The PDK used here is ASAP7 with modified .lib files: the timing, capacitance and power values were changed, while the .lef, .gds and wire RC files are unchanged. All results below are for the modified .lib, and differ from what the original PDK gives.

**config.mk**
```make
export PLATFORM = asap7
export DESIGN_NAME = instr_sequencer
export DESIGN_NICKNAME = d
export VERILOG_FILES = /design/src/rtl/instr_sequencer.sv
export SDC_FILE = /design/constraint.sdc
export NUM_CORES = 1
export LEC_CHECK = 0
export BC_NLDM_LIB_FILES = /design/modified/asap7sc7p5t_AO_RVT_FF_nldm_211120.lib /design/modified/asap7sc7p5t_INVBUF_RVT_FF_nldm_220122.lib /design/modified/asap7sc7p5t_OA_RVT_FF_nldm_211120.lib /design/modified/asap7sc7p5t_SIMPLE_RVT_FF_nldm_211120.lib /design/modified/asap7sc7p5t_SEQ_RVT_FF_nldm_220123.lib
export BUFFER_PORTS_ARGS = -buffer_cell BUFx3_ASAP7_75t_R
export CAP_MARGIN = 0
export CORE_MARGIN = 3
export CORE_UTILIZATION = 48
export CORNER = BC
export CTS_CLUSTER_DIAMETER = 30
export CTS_CLUSTER_SIZE = 12
export DETAILED_ROUTE_END_ITERATION = 8
export GPL_TIMING_DRIVEN = 0
export PLACE_DENSITY = 0.68
export SLEW_MARGIN = 30
export SYNTH_ARGS = -nofsm -noshare
export SYNTH_HDL_FRONTEND = slang
export SYNTH_SLANG_ARGS = --single-unit
```
**constraint.sdc**
```tcl
# times in ps, capacitances in fF
create_clock -name iClock -period 630 [get_ports iClock]
set_input_delay 31.5 -clock iClock [delete_from_list [all_inputs] [get_ports iClock]]
set_output_delay 31.5 -clock iClock [all_outputs]
set_load 0.5 [all_outputs]
```
**src/rtl/instr_sequencer.sv**
```systemverilog
// Multi-cycle instruction sequencer: fetches 16-bit instructions, stages operands
// for an external ALU, and writes results back to two accumulators or data memory.
module instr_sequencer (
  input  logic        iClock,
  input  logic        iReset,
  output logic [9:0]  oInstAddr,
  output logic        oInstReq,
  input  logic        iInstValid,
  input  logic [15:0] iInstData,
  output logic [7:0]  oDataAddr,
  input  logic [7:0]  iDataRd,
  output logic [7:0]  oDataWr,
  output logic        oDataWe,
  output logic [7:0]  oAluOper1,
  output logic [7:0]  oAluOper2,
  output logic [5:0]  oAluInstSel,
  input  logic [7:0]  iAluData,
  input  logic        iBranchTaken,
  output logic [7:0]  oAccA,
  output logic [7:0]  oAccB
);

  localparam logic [5:0] OP_LDA   = 6'h01;
  localparam logic [5:0] OP_LDB   = 6'h02;
  localparam logic [5:0] OP_LDCA  = 6'h03;
  localparam logic [5:0] OP_LDCB  = 6'h04;
  localparam logic [5:0] OP_STA   = 6'h05;
  localparam logic [5:0] OP_STB   = 6'h06;
  localparam logic [5:0] OP_ADDA  = 6'h07;
  localparam logic [5:0] OP_ADDB  = 6'h08;
  localparam logic [5:0] OP_ADDCA = 6'h09;
  localparam logic [5:0] OP_ADDCB = 6'h0A;
  localparam logic [5:0] OP_SUBA  = 6'h0B;
  localparam logic [5:0] OP_SUBB  = 6'h0C;
  localparam logic [5:0] OP_SUBCA = 6'h0D;
  localparam logic [5:0] OP_SUBCB = 6'h0E;
  localparam logic [5:0] OP_ANDA  = 6'h0F;
  localparam logic [5:0] OP_ANDB  = 6'h10;
  localparam logic [5:0] OP_ANDCA = 6'h11;
  localparam logic [5:0] OP_ANDCB = 6'h12;
  localparam logic [5:0] OP_ORA   = 6'h13;
  localparam logic [5:0] OP_ORB   = 6'h14;
  localparam logic [5:0] OP_ORCA  = 6'h15;
  localparam logic [5:0] OP_ORCB  = 6'h16;
  localparam logic [5:0] OP_ASLA  = 6'h17;
  localparam logic [5:0] OP_ASRA  = 6'h18;
  localparam logic [5:0] OP_JMP   = 6'h19;
  localparam logic [5:0] OP_BAEQ  = 6'h1A;
  localparam logic [5:0] OP_BANE  = 6'h1B;
  localparam logic [5:0] OP_BACS  = 6'h1C;
  localparam logic [5:0] OP_BACC  = 6'h1D;

  typedef enum logic [2:0] {S_FETCH, S_DECODE, S_OPER, S_EXEC, S_WB} state_t;
  typedef enum logic [2:0] {SRC_ZERO, SRC_MEM, SRC_IMM, SRC_AB, SRC_A_IMM, SRC_IMM_B} src_t;

  state_t      state;
  logic [15:0] ir;
  logic [9:0]  pc;
  logic [7:0]  acc_a, acc_b;
  logic [7:0]  oper1, oper2;
  logic [5:0]  sel;
  logic [7:0]  alu_q;
  logic        branch_q;
  logic        inst_req;
  logic [7:0]  data_addr, data_wr;
  logic        data_we;

  logic [5:0]  opcode;
  logic [7:0]  imm;
  src_t        src;
  logic        wr_a, wr_b, is_store, is_jump;
  logic [7:0]  next_oper1, next_oper2;

  assign opcode = ir[15:10];
  assign imm    = ir[7:0];

  // NOTE: every combinational output gets a default first so no path leaves it unassigned (no latches).
  always_comb begin
    src      = SRC_ZERO;
    wr_a     = 1'b0;
    wr_b     = 1'b0;
    is_store = 1'b0;
    is_jump  = 1'b0;
    case (opcode)
      OP_LDA:  begin src = SRC_MEM; wr_a = 1'b1; end
      OP_LDB:  begin src = SRC_MEM; wr_b = 1'b1; end
      OP_LDCA: begin src = SRC_IMM; wr_a = 1'b1; end
      OP_LDCB: begin src = SRC_IMM; wr_b = 1'b1; end
      OP_STA, OP_STB: begin src = SRC_AB; is_store = 1'b1; end
      OP_ADDA, OP_SUBA, OP_ANDA, OP_ORA, OP_ASLA, OP_ASRA:
        begin src = SRC_AB; wr_a = 1'b1; end
      OP_ADDB, OP_SUBB, OP_ANDB, OP_ORB:
        begin src = SRC_AB; wr_b = 1'b1; end
      OP_ADDCA, OP_SUBCA, OP_ANDCA, OP_ORCA:
        begin src = SRC_A_IMM; wr_a = 1'b1; end
      OP_ADDCB, OP_SUBCB, OP_ANDCB, OP_ORCB:
        begin src = SRC_IMM_B; wr_b = 1'b1; end
      OP_JMP, OP_BAEQ, OP_BANE, OP_BACS, OP_BACC: is_jump = 1'b1;
      default: ;  // unknown opcodes fall through as NOPs with zero operands
    endcase
  end

  always_comb begin
    next_oper1 = 8'h00;
    next_oper2 = 8'h00;
    case (src)
      SRC_MEM:   begin next_oper1 = iDataRd; next_oper2 = iDataRd; end
      SRC_IMM:   begin next_oper1 = imm;     next_oper2 = imm;     end
      SRC_AB:    begin next_oper1 = acc_a;   next_oper2 = acc_b;   end
      SRC_A_IMM: begin next_oper1 = acc_a;   next_oper2 = imm;     end
      SRC_IMM_B: begin next_oper1 = imm;     next_oper2 = acc_b;   end
      default:   ;
    endcase
  end

  // NOTE: sequential state uses non-blocking assignments so every register samples pre-edge values.
  always_ff @(posedge iClock or posedge iReset) begin
    if (iReset) begin
      state     <= S_FETCH;
      ir        <= 16'h0000;
      pc        <= 10'd0;
      acc_a     <= 8'h00;
      acc_b     <= 8'h00;
      oper1     <= 8'h00;
      oper2     <= 8'h00;
      sel       <= 6'h00;
      alu_q     <= 8'h00;
      branch_q  <= 1'b0;
      inst_req  <= 1'b1;
      data_addr <= 8'h00;
      data_wr   <= 8'h00;
      data_we   <= 1'b0;
    end else begin
      case (state)
        S_FETCH: if (iInstValid) begin
          ir        <= iInstData;
          data_addr <= iInstData[7:0];
          inst_req  <= 1'b0;
          state     <= S_DECODE;
        end
        S_DECODE: state <= S_OPER;
        S_OPER: begin
          oper1 <= next_oper1;
          oper2 <= next_oper2;
          sel   <= opcode;
          state <= S_EXEC;
        end
        S_EXEC: begin
          alu_q    <= iAluData;
          branch_q <= iBranchTaken;
          // the store strobe is raised here so it is high for exactly the WB cycle
          if (is_store) begin
            data_we <= 1'b1;
            data_wr <= iAluData;
          end
          state <= S_WB;
        end
        S_WB: begin
          data_we <= 1'b0;
          if (wr_a) acc_a <= alu_q;
          if (wr_b) acc_b <= alu_q;
          pc       <= (is_jump && branch_q) ? ir[9:0] : pc + 10'd1;
          inst_req <= 1'b1;
          state    <= S_FETCH;
        end
        default: state <= S_FETCH;
      endcase
    end
  end

  assign oInstAddr   = pc;
  assign oInstReq    = inst_req;
  assign oDataAddr   = data_addr;
  assign oDataWr     = data_wr;
  assign oDataWe     = data_we;
  assign oAluOper1   = oper1;
  assign oAluOper2   = oper2;
  assign oAluInstSel = sel;
  assign oAccA       = acc_a;
  assign oAccB       = acc_b;

endmodule

```
**asap7_excerpts/config.mk**
```make
# Excerpt of asap7/config.mk
# A value set with ?= is a default, which the design's own settings replace.
export DONT_USE_CELLS          = *x1p*_ASAP7* *xp*_ASAP7*
export DONT_USE_CELLS          += SDF* ICG*
export PLACE_DENSITY ?= 0.60
export MIN_ROUTING_LAYER       ?= M2
export MIN_CLK_ROUTING_LAYER   ?= M4
export MAX_ROUTING_LAYER       ?= M7
```
**asap7_excerpts/tech.lef**
```lef
# Excerpt of asap7/lef/asap7_tech_1x_201209.lef
LAYER M2
  TYPE ROUTING ;
  DIRECTION HORIZONTAL ;
  WIDTH 0.018 ;
  PITCH 0.045 0.036 ;
END M2
LAYER M3
  TYPE ROUTING ;
  DIRECTION VERTICAL ;
  PITCH 0.036 ;
  WIDTH 0.018 ;
END M3
LAYER M4
  TYPE ROUTING ;
  DIRECTION HORIZONTAL ;
  PITCH 0.048 ;
  WIDTH 0.024 ;
END M4
LAYER M5
  TYPE ROUTING ;
  DIRECTION VERTICAL ;
  PITCH 0.048 ;
  WIDTH 0.024 ;
END M5
LAYER M6
  TYPE ROUTING ;
  DIRECTION HORIZONTAL ;
  PITCH 0.064 ;
  WIDTH 0.032 ;
END M6
LAYER M7
  TYPE ROUTING ;
  DIRECTION VERTICAL ;
  PITCH 0.064 ;
  WIDTH 0.032 ;
  TYPE ROUTING ;
  DIRECTION VERTICAL ;
END M7
# Excerpt of asap7/lef/asap7sc7p5t_28_R_1x_220121a.lef
SITE asap7sc7p5t
  CLASS CORE ;
  SIZE 0.054 BY 0.270 ;
END asap7sc7p5t
```
**asap7_excerpts/setRC.tcl**
```tcl
# Excerpt of asap7/setRC.tcl
# Resistance in kohm and capacitance in fF, per um of wire. Final timing uses extracted values instead.
set_layer_rc -layer M2 -resistance 4.62311E-02 -capacitance 1.84542E-01
set_layer_rc -layer M3 -resistance 3.63251E-02 -capacitance 1.53955E-01
set_layer_rc -layer M4 -resistance 2.03083E-02 -capacitance 1.89434E-01
set_layer_rc -layer M5 -resistance 1.93005E-02 -capacitance 1.71593E-01
set_layer_rc -layer M6 -resistance 1.18619E-02 -capacitance 1.76146E-01
set_layer_rc -layer M7 -resistance 1.25311E-02 -capacitance 1.47030E-01
set_wire_rc -signal -resistance 3.23151E-02 -capacitance 1.73323E-01
set_wire_rc -clock -resistance 5.13971E-02 -capacitance 1.44549E-01
```
**asap7_excerpts/modified/cells.lib**
```liberty
/* modified .lib: these are not the original PDK's values */
/* Excerpt of the modified library that the flow read. It holds, for a selection of cell families,
   the type with the most total area after synthesis of run 1. Some cells of the worst setup path
   after layout of run 1 are included. Some of that path's arcs have their delay table, with only
   the index points near the path's slews and loads. Where several tables fit an arc's edges, the
   slowest sets its delay; tables that set no delay on this path are left out. The other tables are
   samples, cut to their first index points. Units and nominal conditions, the same in each file,
   are given once. Other cells, attributes and tables are omitted. */
/* /design/modified/asap7sc7p5t_AO_RVT_FF_nldm_211120.lib (modified) */
library (asap7sc7p5t_AO_RVT_FF_nldm_211120) {
  delay_model : table_lookup;
  capacitive_load_unit (1,ff);
  leakage_power_unit : "1pW";
  time_unit : "1ps";
  voltage_unit : "1V";
  nom_voltage : 0.77;
  lu_table_template (delay_template_7x7_x1) {
    variable_1 : input_net_transition;
    variable_2 : total_output_net_capacitance;
  }
  power_lut_template (power_template_7x7_x1) {
    variable_1 : input_transition_time;
    variable_2 : total_output_net_capacitance;
  }
  cell (AOI21x1_ASAP7_75t_R) {
    area : 0.11664;
    leakage_power () {
      value : 55.7469;
    }
    pin (Y) {
      direction : output;
      function : "(!A1 * !B) + (!A2 * !B)";
      timing () {
        related_pin : "A1";
        timing_sense : negative_unate;
        timing_type : combinational;
        cell_rise (delay_template_7x7_x1) {
          index_1 ("5, 10, 20");
          index_2 ("0.36, 0.72");
          values ( \
            "10.5039, 12.3277", \
            "12.1587, 14.1862", \
            "14.4227, 16.7572" \
          );
        }
      }
      internal_power () {
        related_pin : "B";
        when : "(!A1 * !A2)";
        rise_power (power_template_7x7_x1) {
          index_1 ("5, 10, 20");
          index_2 ("0.36, 0.72, 1.44");
          values ( \
            "0.451472, 0.458119, 0.465027", \
            "0.443874, 0.447562, 0.454067", \
            "0.449775, 0.451094, 0.453461" \
          );
        }
      }
    }
    pin (A1) {
      direction : input;
      capacitance : 1.1778;
      rise_capacitance : 1.16212;
      fall_capacitance : 1.1778;
    }
    pin (A2) {
      direction : input;
      capacitance : 1.03528;
      rise_capacitance : 1.0344;
      fall_capacitance : 1.03528;
    }
    pin (B) {
      direction : input;
      capacitance : 1.17954;
      rise_capacitance : 1.17954;
      fall_capacitance : 1.17717;
    }
  }
}
/* /design/modified/asap7sc7p5t_INVBUF_RVT_FF_nldm_220122.lib (modified) */
library (asap7sc7p5t_INVBUF_RVT_FF_nldm_211120) {
  lu_table_template (delay_template_7x7_x1) {
    variable_1 : input_net_transition;
    variable_2 : total_output_net_capacitance;
  }
  cell (BUFx2_ASAP7_75t_R) {
    area : 0.0729;
    leakage_power () {
      value : 60.0152;
    }
    pin (Y) {
      direction : output;
      function : "A";
    }
    pin (A) {
      direction : input;
      capacitance : 0.773236;
      rise_capacitance : 0.773236;
      fall_capacitance : 0.772786;
    }
  }
  cell (BUFx3_ASAP7_75t_R) {
    area : 0.08748;
    pin (Y) {
      direction : output;
      function : "A";
      timing () {
        related_pin : "A";
        timing_sense : positive_unate;
        timing_type : combinational;
        cell_fall (delay_template_7x7_x1) {
          index_1 ("10, 20");
          index_2 ("2.88, 5.76, 11.52, 23.04");
          values ( \
            "20.9451, 24.6301, 31.1576, 43.5199", \
            "25.1346, 28.8266, 35.3714, 47.7238" \
          );
        }
      }
    }
    pin (A) {
      direction : input;
      capacitance : 0.929307;
      rise_capacitance : 0.92911;
      fall_capacitance : 0.929307;
    }
  }
  cell (INVx1_ASAP7_75t_R) {
    area : 0.04374;
    leakage_power () {
      value : 31.6377;
    }
    pin (Y) {
      direction : output;
      function : "!A";
      timing () {
        related_pin : "A";
        timing_sense : negative_unate;
        timing_type : combinational;
        cell_rise (delay_template_7x7_x1) {
          index_1 ("5, 10, 20");
          index_2 ("0.72, 1.44, 2.88");
          values ( \
            "6.07471, 8.38454, 12.9075", \
            "7.80342, 10.3514, 14.8541", \
            "10.2499, 13.6344, 18.9677" \
          );
        }
      }
    }
    pin (A) {
      direction : input;
      capacitance : 0.711065;
      rise_capacitance : 0.711025;
      fall_capacitance : 0.711065;
    }
  }
}
/* /design/modified/asap7sc7p5t_OA_RVT_FF_nldm_211120.lib (modified) */
library (asap7sc7p5t_OA_RVT_FF_nldm_211120) {
  lu_table_template (delay_template_7x7_x1) {
    variable_1 : input_net_transition;
    variable_2 : total_output_net_capacitance;
  }
  power_lut_template (power_template_7x7_x1) {
    variable_1 : input_transition_time;
    variable_2 : total_output_net_capacitance;
  }
  cell (OA21x2_ASAP7_75t_R) {
    area : 0.10206;
    leakage_power () {
      value : 62.7483;
    }
    pin (Y) {
      direction : output;
      function : "(A1 * B) + (A2 * B)";
      timing () {
        related_pin : "B";
        timing_sense : positive_unate;
        timing_type : combinational;
        when : "(A1 * !A2)";
        cell_rise (delay_template_7x7_x1) {
          index_1 ("10, 20, 40, 80");
          index_2 ("1.44, 2.88");
          values ( \
            "20.7378, 23.8225", \
            "22.9072, 25.9875", \
            "26.2727, 29.4334", \
            "31.1165, 34.3408" \
          );
        }
      }
      internal_power () {
        related_pin : "B";
        when : "(!A1 * A2)";
        rise_power (power_template_7x7_x1) {
          index_1 ("5, 10");
          index_2 ("1.44, 2.88");
          values ( \
            "0.336072, 0.351625", \
            "0.32694, 0.34146" \
          );
        }
      }
    }
    pin (A1) {
      direction : input;
      capacitance : 0.748212;
      rise_capacitance : 0.738245;
      fall_capacitance : 0.748212;
    }
    pin (A2) {
      direction : input;
      capacitance : 0.784673;
      rise_capacitance : 0.784673;
      fall_capacitance : 0.784589;
    }
    pin (B) {
      direction : input;
      capacitance : 0.769948;
      rise_capacitance : 0.769948;
      fall_capacitance : 0.761395;
    }
  }
}
/* /design/modified/asap7sc7p5t_SIMPLE_RVT_FF_nldm_211120.lib (modified) */
library (asap7sc7p5t_SIMPLE_RVT_FF_nldm_250407) {
  lu_table_template (delay_template_7x7) {
    variable_1 : input_net_transition;
    variable_2 : total_output_net_capacitance;
  }
  cell (AND3x1_ASAP7_75t_R) {
    area : 0.08748;
    cell_leakage_power : 34.8204;
    leakage_power () {
      value : 34.8204;
    }
    pin (Y) {
      direction : output;
      function : "(A * B * C)";
    }
    pin (A) {
      direction : input;
      capacitance : 0.908118;
      rise_capacitance : 0.906867;
      fall_capacitance : 0.908118;
    }
    pin (B) {
      direction : input;
      capacitance : 0.851301;
      rise_capacitance : 0.851301;
      fall_capacitance : 0.835774;
    }
    pin (C) {
      direction : input;
      capacitance : 0.89713;
      rise_capacitance : 0.89713;
      fall_capacitance : 0.880534;
    }
  }
  cell (AND4x1_ASAP7_75t_R) {
    area : 0.10206;
    pin (Y) {
      direction : output;
      function : "(A * B * C * D)";
      timing () {
        related_pin : "C";
        timing_sense : positive_unate;
        timing_type : combinational;
        cell_fall (delay_template_7x7) {
          index_1 ("20, 40, 80");
          index_2 ("0.72, 1.44");
          values ( \
            "30.3229, 34.0543", \
            "37.889, 41.7578", \
            "48.1011, 52.246" \
          );
        }
      }
    }
    pin (A) {
      direction : input;
      capacitance : 0.91405;
      rise_capacitance : 0.912379;
      fall_capacitance : 0.91405;
    }
    pin (B) {
      direction : input;
      capacitance : 0.853264;
      rise_capacitance : 0.853264;
      fall_capacitance : 0.838609;
    }
    pin (C) {
      direction : input;
      capacitance : 0.850834;
      rise_capacitance : 0.850834;
      fall_capacitance : 0.834878;
    }
    pin (D) {
      direction : input;
      capacitance : 0.875778;
      rise_capacitance : 0.875778;
      fall_capacitance : 0.858809;
    }
  }
  cell (NAND2x1_ASAP7_75t_R) {
    area : 0.08748;
    cell_leakage_power : 51.116;
    leakage_power () {
      value : 51.116;
    }
    pin (Y) {
      direction : output;
      function : "(!A) + (!B)";
      timing () {
        related_pin : "B";
        timing_sense : negative_unate;
        timing_type : combinational;
        cell_rise (delay_template_7x7) {
          index_1 ("20, 40");
          index_2 ("0.72, 1.44");
          values ( \
            "10.9504, 13.9956", \
            "14.5294, 18.5191" \
          );
        }
      }
    }
    pin (A) {
      direction : input;
      capacitance : 1.46741;
      rise_capacitance : 1.46741;
      fall_capacitance : 1.42162;
    }
    pin (B) {
      direction : input;
      capacitance : 1.46955;
      rise_capacitance : 1.46736;
      fall_capacitance : 1.46955;
    }
  }
  cell (NOR2x1_ASAP7_75t_R) {
    area : 0.08748;
    cell_leakage_power : 25.6888;
    leakage_power () {
      value : 25.6888;
    }
    pin (Y) {
      direction : output;
      function : "(!A * !B)";
      timing () {
        related_pin : "A";
        timing_sense : negative_unate;
        timing_type : combinational;
        cell_rise (delay_template_7x7) {
          index_1 ("5, 10, 20");
          index_2 ("0.72, 1.44");
          values ( \
            "10.2966, 13.1634", \
            "12.1461, 15.1044", \
            "14.5289, 18.0559" \
          );
        }
      }
    }
    pin (A) {
      direction : input;
      capacitance : 1.23107;
      rise_capacitance : 1.18961;
      fall_capacitance : 1.23107;
    }
    pin (B) {
      direction : input;
      capacitance : 1.24773;
      rise_capacitance : 1.24773;
      fall_capacitance : 1.24552;
    }
  }
  cell (OR3x1_ASAP7_75t_R) {
    area : 0.08748;
    cell_leakage_power : 40.7718;
    leakage_power () {
      value : 40.7718;
    }
    pin (Y) {
      direction : output;
      function : "(A) + (B) + (C)";
      timing () {
        related_pin : "A";
        timing_sense : positive_unate;
        timing_type : combinational;
        cell_rise (delay_template_7x7) {
          index_1 ("5, 10");
          index_2 ("0.72, 1.44, 2.88");
          values ( \
            "17.6744, 21.357, 28.2595", \
            "20.1642, 23.8515, 30.7672" \
          );
        }
      }
    }
    pin (A) {
      direction : input;
      capacitance : 0.679843;
      rise_capacitance : 0.679843;
      fall_capacitance : 0.678566;
    }
    pin (B) {
      direction : input;
      capacitance : 0.637714;
      rise_capacitance : 0.625518;
      fall_capacitance : 0.637714;
    }
    pin (C) {
      direction : input;
      capacitance : 0.672119;
      rise_capacitance : 0.65849;
      fall_capacitance : 0.672119;
    }
  }
  cell (TIEHIx1_ASAP7_75t_R) {
    area : 0.04374;
    cell_leakage_power : 0.596744;
    leakage_power () {
      value : 0.596744;
    }
    pin (H) {
      direction : output;
      function : "1";
    }
  }
  cell (XOR2x2_ASAP7_75t_R) {
    area : 0.16038;
    cell_leakage_power : 126.176;
    leakage_power () {
      value : 126.176;
    }
    pin (Y) {
      direction : output;
      function : "(A * !B) + (!A * B)";
      timing () {
        related_pin : "A";
        timing_sense : non_unate;
        timing_type : combinational;
        cell_rise (delay_template_7x7) {
          index_1 ("5, 10");
          index_2 ("1.44, 2.88, 5.76");
          values ( \
            "26.5221, 29.4904, 34.5433", \
            "28.2068, 31.1799, 36.2318" \
          );
        }
      }
    }
    pin (A) {
      direction : input;
      capacitance : 1.09541;
      rise_capacitance : 1.01059;
      fall_capacitance : 1.09541;
    }
    pin (B) {
      direction : input;
      capacitance : 1.18991;
      rise_capacitance : 1.18991;
      fall_capacitance : 1.18272;
    }
  }
}
/* /design/modified/asap7sc7p5t_SEQ_RVT_FF_nldm_220123.lib (modified) */
library (asap7sc7p5t_SEQ_RVT_FF_nldm_220123) {
  lu_table_template (delay_template_7x7) {
    variable_1 : input_net_transition;
    variable_2 : total_output_net_capacitance;
  }
  power_lut_template (passive_power_template_7x1) {
    variable_1 : input_transition_time;
  }
  cell (DFFASRHQNx1_ASAP7_75t_R) {
    area : 0.37908;
    leakage_power () {
      value : 184.951;
    }
    pin (QN) {
      direction : output;
      function : "IQN";
      timing () {
        related_pin : "CLK";
        timing_sense : non_unate;
        timing_type : rising_edge;
        cell_fall (delay_template_7x7) {
          index_1 ("10, 20, 40");
          index_2 ("5.76, 11.52, 23.04");
          values ( \
            "86.8873, 110.19, 151.754", \
            "91.095, 114.394, 155.949", \
            "97.3131, 120.626, 162.233" \
          );
        }
      }
    }
    pin (CLK) {
      direction : input;
      capacitance : 0.523278;
      rise_capacitance : 0.523278;
      fall_capacitance : 0.523076;
      internal_power () {
        when : "(!D * !RESETN * !SETN * !QN)";
        rise_power (passive_power_template_7x1) {
          index_1 ("5, 10, 20");
          values ( \
            "0.5352, 0.527456, 0.519955" \
          );
        }
      }
    }
    pin (D) {
      direction : input;
      capacitance : 0.648366;
      rise_capacitance : 0.648366;
      fall_capacitance : 0.645331;
    }
    pin (RESETN) {
      direction : input;
      capacitance : 0.835025;
      rise_capacitance : 0.835025;
      fall_capacitance : 0.832315;
    }
    pin (SETN) {
      direction : input;
      capacitance : 1.21104;
      rise_capacitance : 1.20859;
      fall_capacitance : 1.21104;
    }
    ff (IQN,IQNN) {
      clear : "!SETN";
      clocked_on : "CLK";
      next_state : "!D";
      preset : "!RESETN";
    }
  }
}
```
(results with the modified .lib)
# Use of the excerpt's cells after synthesis of run 1
[synth_cell_usage]
columns = ["cell", "count", "total_area_um2"]
rows = [
  ["DFFASRHQNx1", 86, 32.601],
  ["OA21x2", 51, 5.205],
  ["AOI21x1", 35, 4.082],
  ["INVx1", 82, 3.587],
  ["NAND2x1", 40, 3.499],
  ["OR3x1", 30, 2.624],
  ["BUFx2", 28, 2.041],
  ["AND3x1", 20, 1.750],
  ["BUFx3", 7, 0.612],
  ["XOR2x2", 3, 0.481],
  ["NOR2x1", 4, 0.350],
  ["AND4x1", 2, 0.204],
  ["TIEHIx1", 1, 0.044],
  ["other types (18)", 84, 9.185],
  ["all cells", 473, 66.266],
]

# Slew, load and delay along the final worst setup path of run 1
# Loads are pin plus wire capacitance. Wire resistance can move a delay away from a plain table lookup.
[layout_path_start]
path_type = "register to register"
launch_clk_at_ps = 70.3
[layout_arcs]
columns = ["cell", "arc", "edge_in_out", "input_wire_delay_ps", "input_transition_ps", "fanout", "output_load_fF", "cell_delay_ps", "out_arrival_ps"]
rows = [
  ["DFFASRHQNx1", "CLK->QN", "rise->fall", 0.0, 26.0, 7, 6.60, 96.0, 166.4],
  ["AND2x2", "A->Y", "fall->fall", 0.8, 68.8, 3, 3.33, 63.0, 230.1],
  ["AND3x1", "C->Y", "fall->fall", 0.1, 25.9, 1, 1.04, 33.9, 264.1],
  ["BUFx3", "A->Y", "fall->fall", 0.1, 16.8, 10, 10.23, 31.5, 295.8],
  ["AND4x1", "C->Y", "fall->fall", 1.3, 30.0, 1, 0.99, 35.5, 332.5],
  ["BUFx3", "A->Y", "fall->fall", 0.1, 15.7, 7, 10.81, 32.0, 364.6],
  ["BUFx4f", "A->Y", "fall->fall", 1.1, 30.7, 10, 10.21, 33.7, 399.4],
  ["NAND2x1", "B->Y", "fall->rise", 1.5, 24.5, 1, 0.91, 12.6, 413.5],
  ["OA21x2", "B->Y", "rise->rise", 0.1, 21.5, 1, 0.75, 21.7, 435.2],
]
[layout_capture]
t_arrival_ps = 435.3
required_time_ps = 683.0
slack_ps = 247.7

(results with the modified .lib)
==> impl_metrics.tcl, run 1 <==
set metrics [dict create \
    firstDrtPassIters 4 \
    hold_end "oAluOper1[5]" \
    holdCritStartpoint "iDataRd[5]" \
    period_share_pct 60.68 \
    netlist_area_pre_place_sq_um 66.27 \
    grt_start_max_net_pins 37 \
    drt-initial-drc-count 163 \
    power_density_mw_per_mm2 18310 \
    timing.critical_path.slowest_stage_cell "DFFASRHQNx1_ASAP7_75t_R" \
    worst_hold_path.num_cells 4 \
    worst-path-max-fanout 10 \
    ctsHtreeMaxLevel 3 \
    crit-reg2reg-capture "oAccB[1]" \
    worst_case_headroom_to_the_max_slew_limit_pct 70.01 \
    hold_violation_count_in_the_final_report 0 \
    grt_overflow 0 \
    netlist_top_cells_count "DFFASRHQNx1_ASAP7_75t_R (86), INVx1_ASAP7_75t_R (82), OA21x2_ASAP7_75t_R (51)" \
    grt_first_pass_wirelength_mm 2.646 \
    finalSetupViolCount 0 \
    viasPerCell 6.464 \
    synth-async-reset-ratio_pct 100.0 \
    clk_root_buffer_cell "BUFx4_ASAP7_75t_R" \
    crit_chain "AND2x2, AND3x1, BUFx3, AND4x1, BUFx3, BUFx4f, NAND2x1, OA21x2" \
    drv.max_cap_violation_count 0 \
    timing.fmax_mhz 2616 \
    synth-seq-area-share_pct 49.20 \
    gp_routability_congestion 0.5735 \
    fraction_of_power_consumed_by_sequential_logic_pct 39.6 \
    num_antenna_cells 0 \
    tritoncts "built" \
    postSynthCellCount 473 \
    final_layout_size_suffix_gt1_share_pct 40.92 \
    numCtsBuffers 9 \
    remaining_design_rule_violation_count 0 \
    timing.hold.worst.class "input pin to register" \
    first_global_vias 4892 \
    clock_tree.buffer_depth 2 \
    layout_min_cycle_time_ps 382.3 \
    rsz0062_at_grt "false" \
    comb_power_share_pct 50.7 \
    post_synthesis_cell_type_with_the_largest_combined_area "DFFASRHQNx1_ASAP7_75t_R" \
    run_status "finished, final reports clean" \
    internal-power_w 0.001131 \
    r2r.worst_path.cells 8 \
    num_io_pins 102 \
    vias 5313 \
    crit_path_end_kind "register" \
    multi_input_area_sq_um 27.12 \
    clk_pin_slew_ps 26 \
    power.leakage_nw 32.16 \
    clock-sinks 86 \
    hpwl_mm 1.353 \
    netlist.area_leader.share_pct 49.20 \
    die_x_microns 17.75 \
    maximum_vdd_drop_mv 5.853 \
    placementRows 42 \
    setup_tns_ps 0 \
    final_max_slew_viol_count 0 \
    r2r_slack_ps 248 \
    critPathRequiredTime_ps 683 \
    synthDistinctLibCells 31 \
    grt_usage_pct 6.510 \
    layout.filler_cells 732 \
    die_area_sq_um 315.0 \
    fp.dieH_microns 17.75 \
    num-nets-final 770 \
    cpMostUsedCell "BUFx3_ASAP7_75t_R" \
    clock_network_latency_to_the_later_pin_of_the_worst_skew_pair_ps 71 \
    ys_dominant_reg_cell "DFFASRHQNx1_ASAP7_75t_R" \
    worst_clock_skew_ps 4.332 \
    area_grow_syn2layout_pct 33.05 \
    core_area_sq_um 132.9 \
    synthMostInstantiatedCell "DFFASRHQNx1_ASAP7_75t_R" \
    net_switching_share_of_the_total_power_pct 29.93 \
    ys.warnings.count 1 \
    crit_path_max_incr_delay_ps 96 \
    worst_setup_path_start_kind "register" \
    wl_mm 1.695 \
    numPortBuffers 101 \
    worstMarginPinSlew_ps 95.96 \
    yosys_register_bits 86 \
    final_antenna_net_count 0 \
    cp_data_arrival_time_ps 435 \
    syn_avg_cell_area_sq_um 0.1401 \
    power.net_switching_w 0.0004830 \
    rr_startpoint "state[0]" \
    finalCoreUtilization_pct 66.35 \
    post_synth_main_area_contributors "DFFASRHQNx1_ASAP7_75t_R (49%), OA21x2_ASAP7_75t_R (7.9%), AOI21x1_ASAP7_75t_R (6.2%)" \
    share_clk_of_total_power_pct 9.7 \
    seq_area_sq_um 32.60 \
    initial_core_util_pct 49.87 \
    wl_per_cell_microns 2.062 \
    criticalPathCategory "register to register" \
]
-- kinds of logic (layout without fill, tap and decap cells) --
kind of cell / Yosys count / after routing / synth area share (%)
AO/OA/AOI/OAI: 150 / 150 / 24.55
buffers and inverters: 119 / 299 / 9.813
AND/OR/NAND/NOR: 113 / 113 / 15.40
flip-flops: 86 / 86 / 49.20
XOR/XNOR: 4 / 4 / 0.9681
other: 1 / 86 / 0.06601
-- layout by cell type (no fill, tap or decap), drive strengths merged, types with 6 or more instances in the layout --
master / instances
AND3: 21
AOI21: 35
OR4: 6
AO32: 9
OA211: 20
OR3: 30
OA21: 51
INV: 83
DFFASRHQN: 86
TIEHI: 86
BUF: 216
AO21: 24
NAND2: 40
-- flip-flops by register name, indices dropped and copies added, names as in the netlist --
| signal | flops |
|---|---|
| alu_q | 8 |
| oDataWe | 1 |
| oDataWr | 8 |
| oAccA | 8 |
| state | 3 |
| oAccB | 8 |
| ir | 16 |
| oAluOper2 | 8 |
| oAluOper1 | 8 |
| oInstAddr | 10 |
| branch_q | 1 |
| oAluInstSel | 6 |
| oInstReq | 1 |
-- per-stage QoR --
step	setup WS (ps)	hold WS [ps]	power [W]	std cells	area (sq um)
after global routing	235.8	0.3478	0.001667	822	88.17
after CTS	249.2	0.8886	0.001624	822	88.17
after detailed placement	255.4	38.99	0.001463	745	82.06
after global placement	213.0	49.95	0.001456	743	81.27
final	247.7	2.969	0.001614	822	88.17
after floorplan	275.8	34.87	0.001228	558	69.98
-- power groups by stage --
| stage | Combinational, W | Clock (W) | Sequential (W) |
|---|---|---|---|
| after floorplan | 0.000589 | 0 | 0.000639 |
| after global placement | 0.000803 | 0 | 0.000653 |
| after detailed placement | 0.000812 | 0 | 0.000652 |
| after CTS | 0.000826 | 0.000157 | 0.000640 |
| after global routing | 0.000856 | 0.000164 | 0.000646 |
| final | 0.000819 | 0.000156 | 0.000639 |
-- worst max path at each step --
stage | from | end | slack (ps)
global route | ir[15] | oInstAddr[8] | 236
finish | state[0] | oAccB[1] | 248
detailed placement | state[0] | oAccB[1] | 255
CTS | state[0] | oAccB[1] | 249
global placement | iReset | oInstReq | 213
floorplan | state[1] | oAccB[0] | 276
-- layer usage --
layer / wire length [microns] / part of all wire [%] / global-route usage [%]
M2: 573 / 34 / 13.11
M3: 812 / 48 / 12.90
M4: 220 / 13 / 3.316
M5: 88 / 5.2 / 2.496
M6: 0 / 0 / 0
M7: 0 / 0 / 0
-- critical path, delay by kind of cell (launching register included) --
family | cells | cell delay (ps)
flops | 1 | 96
simple gates | 4 | 145
buf+inv | 3 | 97
compound gates | 1 | 22
-- timing repair --
item | CTS | global route
hold buffers | 62 | 0
gates resized for setup | 0 | 0
setup buffers | 0 | 0
endpoints found under the hold margin | 62 | 0
-- area by class of cell --
type | instances | area share (%)
Multi-Input combinational cell | 267 | 30.76
Inverter | 82 | 4.101
Clock buffer | 14 | 1.703
Sequential cell | 86 | 36.98
Timing Repair Buffer | 165 | 16.01
Tie cell | 86 | 4.267
Clock inverter | 1 | 0.09922
Buffer | 37 | 3.307
Tap cell | 84 | 2.778
No activity file was read; power rests on OpenSTA's default activity.
==> run 2, diff against run 1 <==
Settings changed: PLACE_DENSITY 0.68 to 0.71.
Clock period 630 ps to 347 ps, I/O delays scaled along.
(results with the modified .lib)
==> impl_metrics.tcl, run 2 (synthesis results as in run 1) <==
set metrics [dict create \
    first_global_vias 5254 \
    share_clk_of_total_power_pct 8.5 \
    wl_mm 1.776 \
    grt_first_pass_wirelength_mm 2.763 \
    power.leakage_nw 34.98 \
    tritoncts "built" \
    die_area_sq_um 315.0 \
    crit_path_end_kind "register" \
    worst_hold_path.num_cells 5 \
    worst_setup_path_start_kind "register" \
    initial_core_util_pct 49.87 \
    wirelength_m2_microns 567 \
    gp_routability_congestion 0.5532 \
    fin_hold_ws_ps 3.746 \
    internal-power_w 0.002164 \
    numCtsBuffers 9 \
    critPathRequiredTime_ps 397 \
    hold_violation_count_in_the_final_report 0 \
    numPortBuffers 101 \
    maximum_vdd_drop_mv 10.70 \
    seq_area_sq_um 32.60 \
    period_share_pct 102.5 \
    remaining_design_rule_violation_count 0 \
    power_density_mw_per_mm2 33180 \
    run_status "finished, violations left" \
    final_max_slew_viol_count 0 \
    clk_root_buffer_cell "BUFx4_ASAP7_75t_R" \
    hpwl_mm 1.351 \
    grt_usage_pct 6.783 \
    criticalPathCategory "register to register" \
    largest_register_ffs 16 \
    routed-wl-m3_microns 904 \
    num_io_pins 102 \
    postLayoutCellArea_sq_um 93.22 \
    clock_network_latency_to_the_later_pin_of_the_worst_skew_pair_ps 71 \
    registers.top_by_ff_count "ir" \
    cp_data_arrival_time_ps 406 \
    vias 5604 \
    post_dp_cell_area_sq_um 82.10 \
    m4RoutedLength_microns 226 \
    layout_commonest_cell "BUFx3_ASAP7_75t_R" \
    comb_power_share_pct 54.3 \
    timing.hold.worst.class "input pin to register" \
    r2r.worst_path.cells 6 \
    fp.dieH_microns 17.75 \
    rsz0062_at_grt "true" \
    net_switching_share_of_the_total_power_pct 30.03 \
    drv.max_cap_violation_count 0 \
    fraction_of_power_consumed_by_sequential_logic_pct 37.2 \
    finalCoreUtilization_pct 70.16 \
    ctsHtreeMaxLevel 3 \
    core_area_sq_um 132.9 \
    clk_pin_slew_ps 27 \
    worstMarginPinSlew_ps 96.22 \
    power.net_switching_w 0.0009288 \
    dp_worst_setup_slack_ps -25.40 \
    die_x_microns 17.75 \
    multi_input_area_sq_um 27.45 \
    final_antenna_net_count 0 \
    total_power_w 0.003093 \
    viasPerCell 6.347 \
    placementRows 42 \
    clock_tree.buffer_depth 2 \
    final_layout_size_suffix_gt1_share_pct 46.06 \
    violations_in_the_final_reports "negative setup slack" \
    drt-initial-drc-count 99 \
    area_grow_syn2layout_pct 40.68 \
    fin_ws_ps -8.779 \
    worst_case_headroom_to_the_max_slew_limit_pct 69.93 \
    layout.filler_cells 704 \
    firstDrtPassIters 4 \
    num_antenna_cells 0 \
    worst-path-max-fanout 10 \
    clock-sinks 86 \
    most-common-layout-cells "BUFx3_ASAP7_75t_R (132), BUFx2_ASAP7_75t_R (125), DFFASRHQNx1_ASAP7_75t_R (86), TIEHIx1_ASAP7_75t_R (86), INVx1_ASAP7_75t_R (82)" \
    timing.fmax_mhz 2811 \
    num-nets-final 830 \
    layout_min_cycle_time_ps 355.8 \
    worst_clock_skew_ps 4.251 \
    finalSetupViolCount 24 \
    grt_overflow 0 \
    wl_per_cell_microns 2.011 \
    grt_start_max_net_pins 36 \
]
[run 2: cell types whose count changed in the layout (fill, tap and decap cells not counted), moves of 2 or more]
cell / before / now
OR3x2_ASAP7_75t_R: 0 / 2
BUFx4f_ASAP7_75t_R: 4 / 0
INVx3_ASAP7_75t_R: 1 / 4
BUFx6f_ASAP7_75t_R: 1 / 3
OR3x1_ASAP7_75t_R: 30 / 28
BUFx2_ASAP7_75t_R: 90 / 125
AND3x1_ASAP7_75t_R: 20 / 17
BUFx3_ASAP7_75t_R: 108 / 132
AND3x4_ASAP7_75t_R: 0 / 2
[run 2: what timing repair did]
action                     CTS  global route
hold endpoints to repair   136             1
cloned                       1             0
setup endpoints to repair   44            40
gates resized for setup      7             3
setup buffers               19             3
pin swaps                    3             4
hold buffers                98             1
[run 2: power by group through the flow]
stage               sequential, W  clock (W)  combinational (W)
global route              0.00116   0.000276            0.00174
global placement          0.00119          0            0.00145
detailed placement        0.00118          0            0.00147
floorplan                 0.00116          0            0.00107
finish                    0.00115   0.000263            0.00168
CTS                       0.00115   0.000265            0.00168
[run 2: per-layer routing]
layer,vias to the layer above,share of wire (%),GRT usage (%)
M1,2125,-,-
M2,3032,32,13.05
M3,368,51,14.11
M4,79,13,3.304
M5,0,4.3,2.559
M6,0,0,0
M7,-,0,0
[run 2: critical path, cell delays in order, from the launching register on]
cell and delay (ps):
DFFASRHQNx1_ASAP7_75t_R 81, BUFx3_ASAP7_75t_R 41, NAND2x1_ASAP7_75t_R 18, OR5x1_ASAP7_75t_R 74, AND3x4_ASAP7_75t_R 65, OA211x2_ASAP7_75t_R 35, AOI21x1_ASAP7_75t_R 18
[run 2: through the flow]
step	setup TNS, ps	std cells
2_1_floorplan	-56.29	558
3_3_place_gp	-562.8	743
3_5_place_dp	-576.8	745
4_1_cts	-21.33	879
5_1_grt	-253.8	883
6_report	-121.9	883
[run 2: path summary, 6_finish.rpt]
kind	from	to	slack (ps)
hold reg to reg	oInstReq	oInstReq	59
max in group asynchronous	iReset	oInstReq	281
setup / recovery	ir[13]	oAluOper2[2]	-9
hold / removal	iDataRd[2]	oAluOper1[2]	4
setup reg to reg	ir[13]	oAluOper2[2]	-9
min in group asynchronous	iReset	state[0]	16
[run 2: area by class of cell]
cell class | instances | area share, %
inverter | 82 | 3.879
clock buffer | 10 | 1.110
buffer | 37 | 3.269
sequential | 86 | 34.97
clock inverter | 6 | 0.4848
tie | 86 | 4.035
tap | 84 | 2.627
multi-input combinational | 267 | 29.45
timing repair buffer | 225 | 20.18
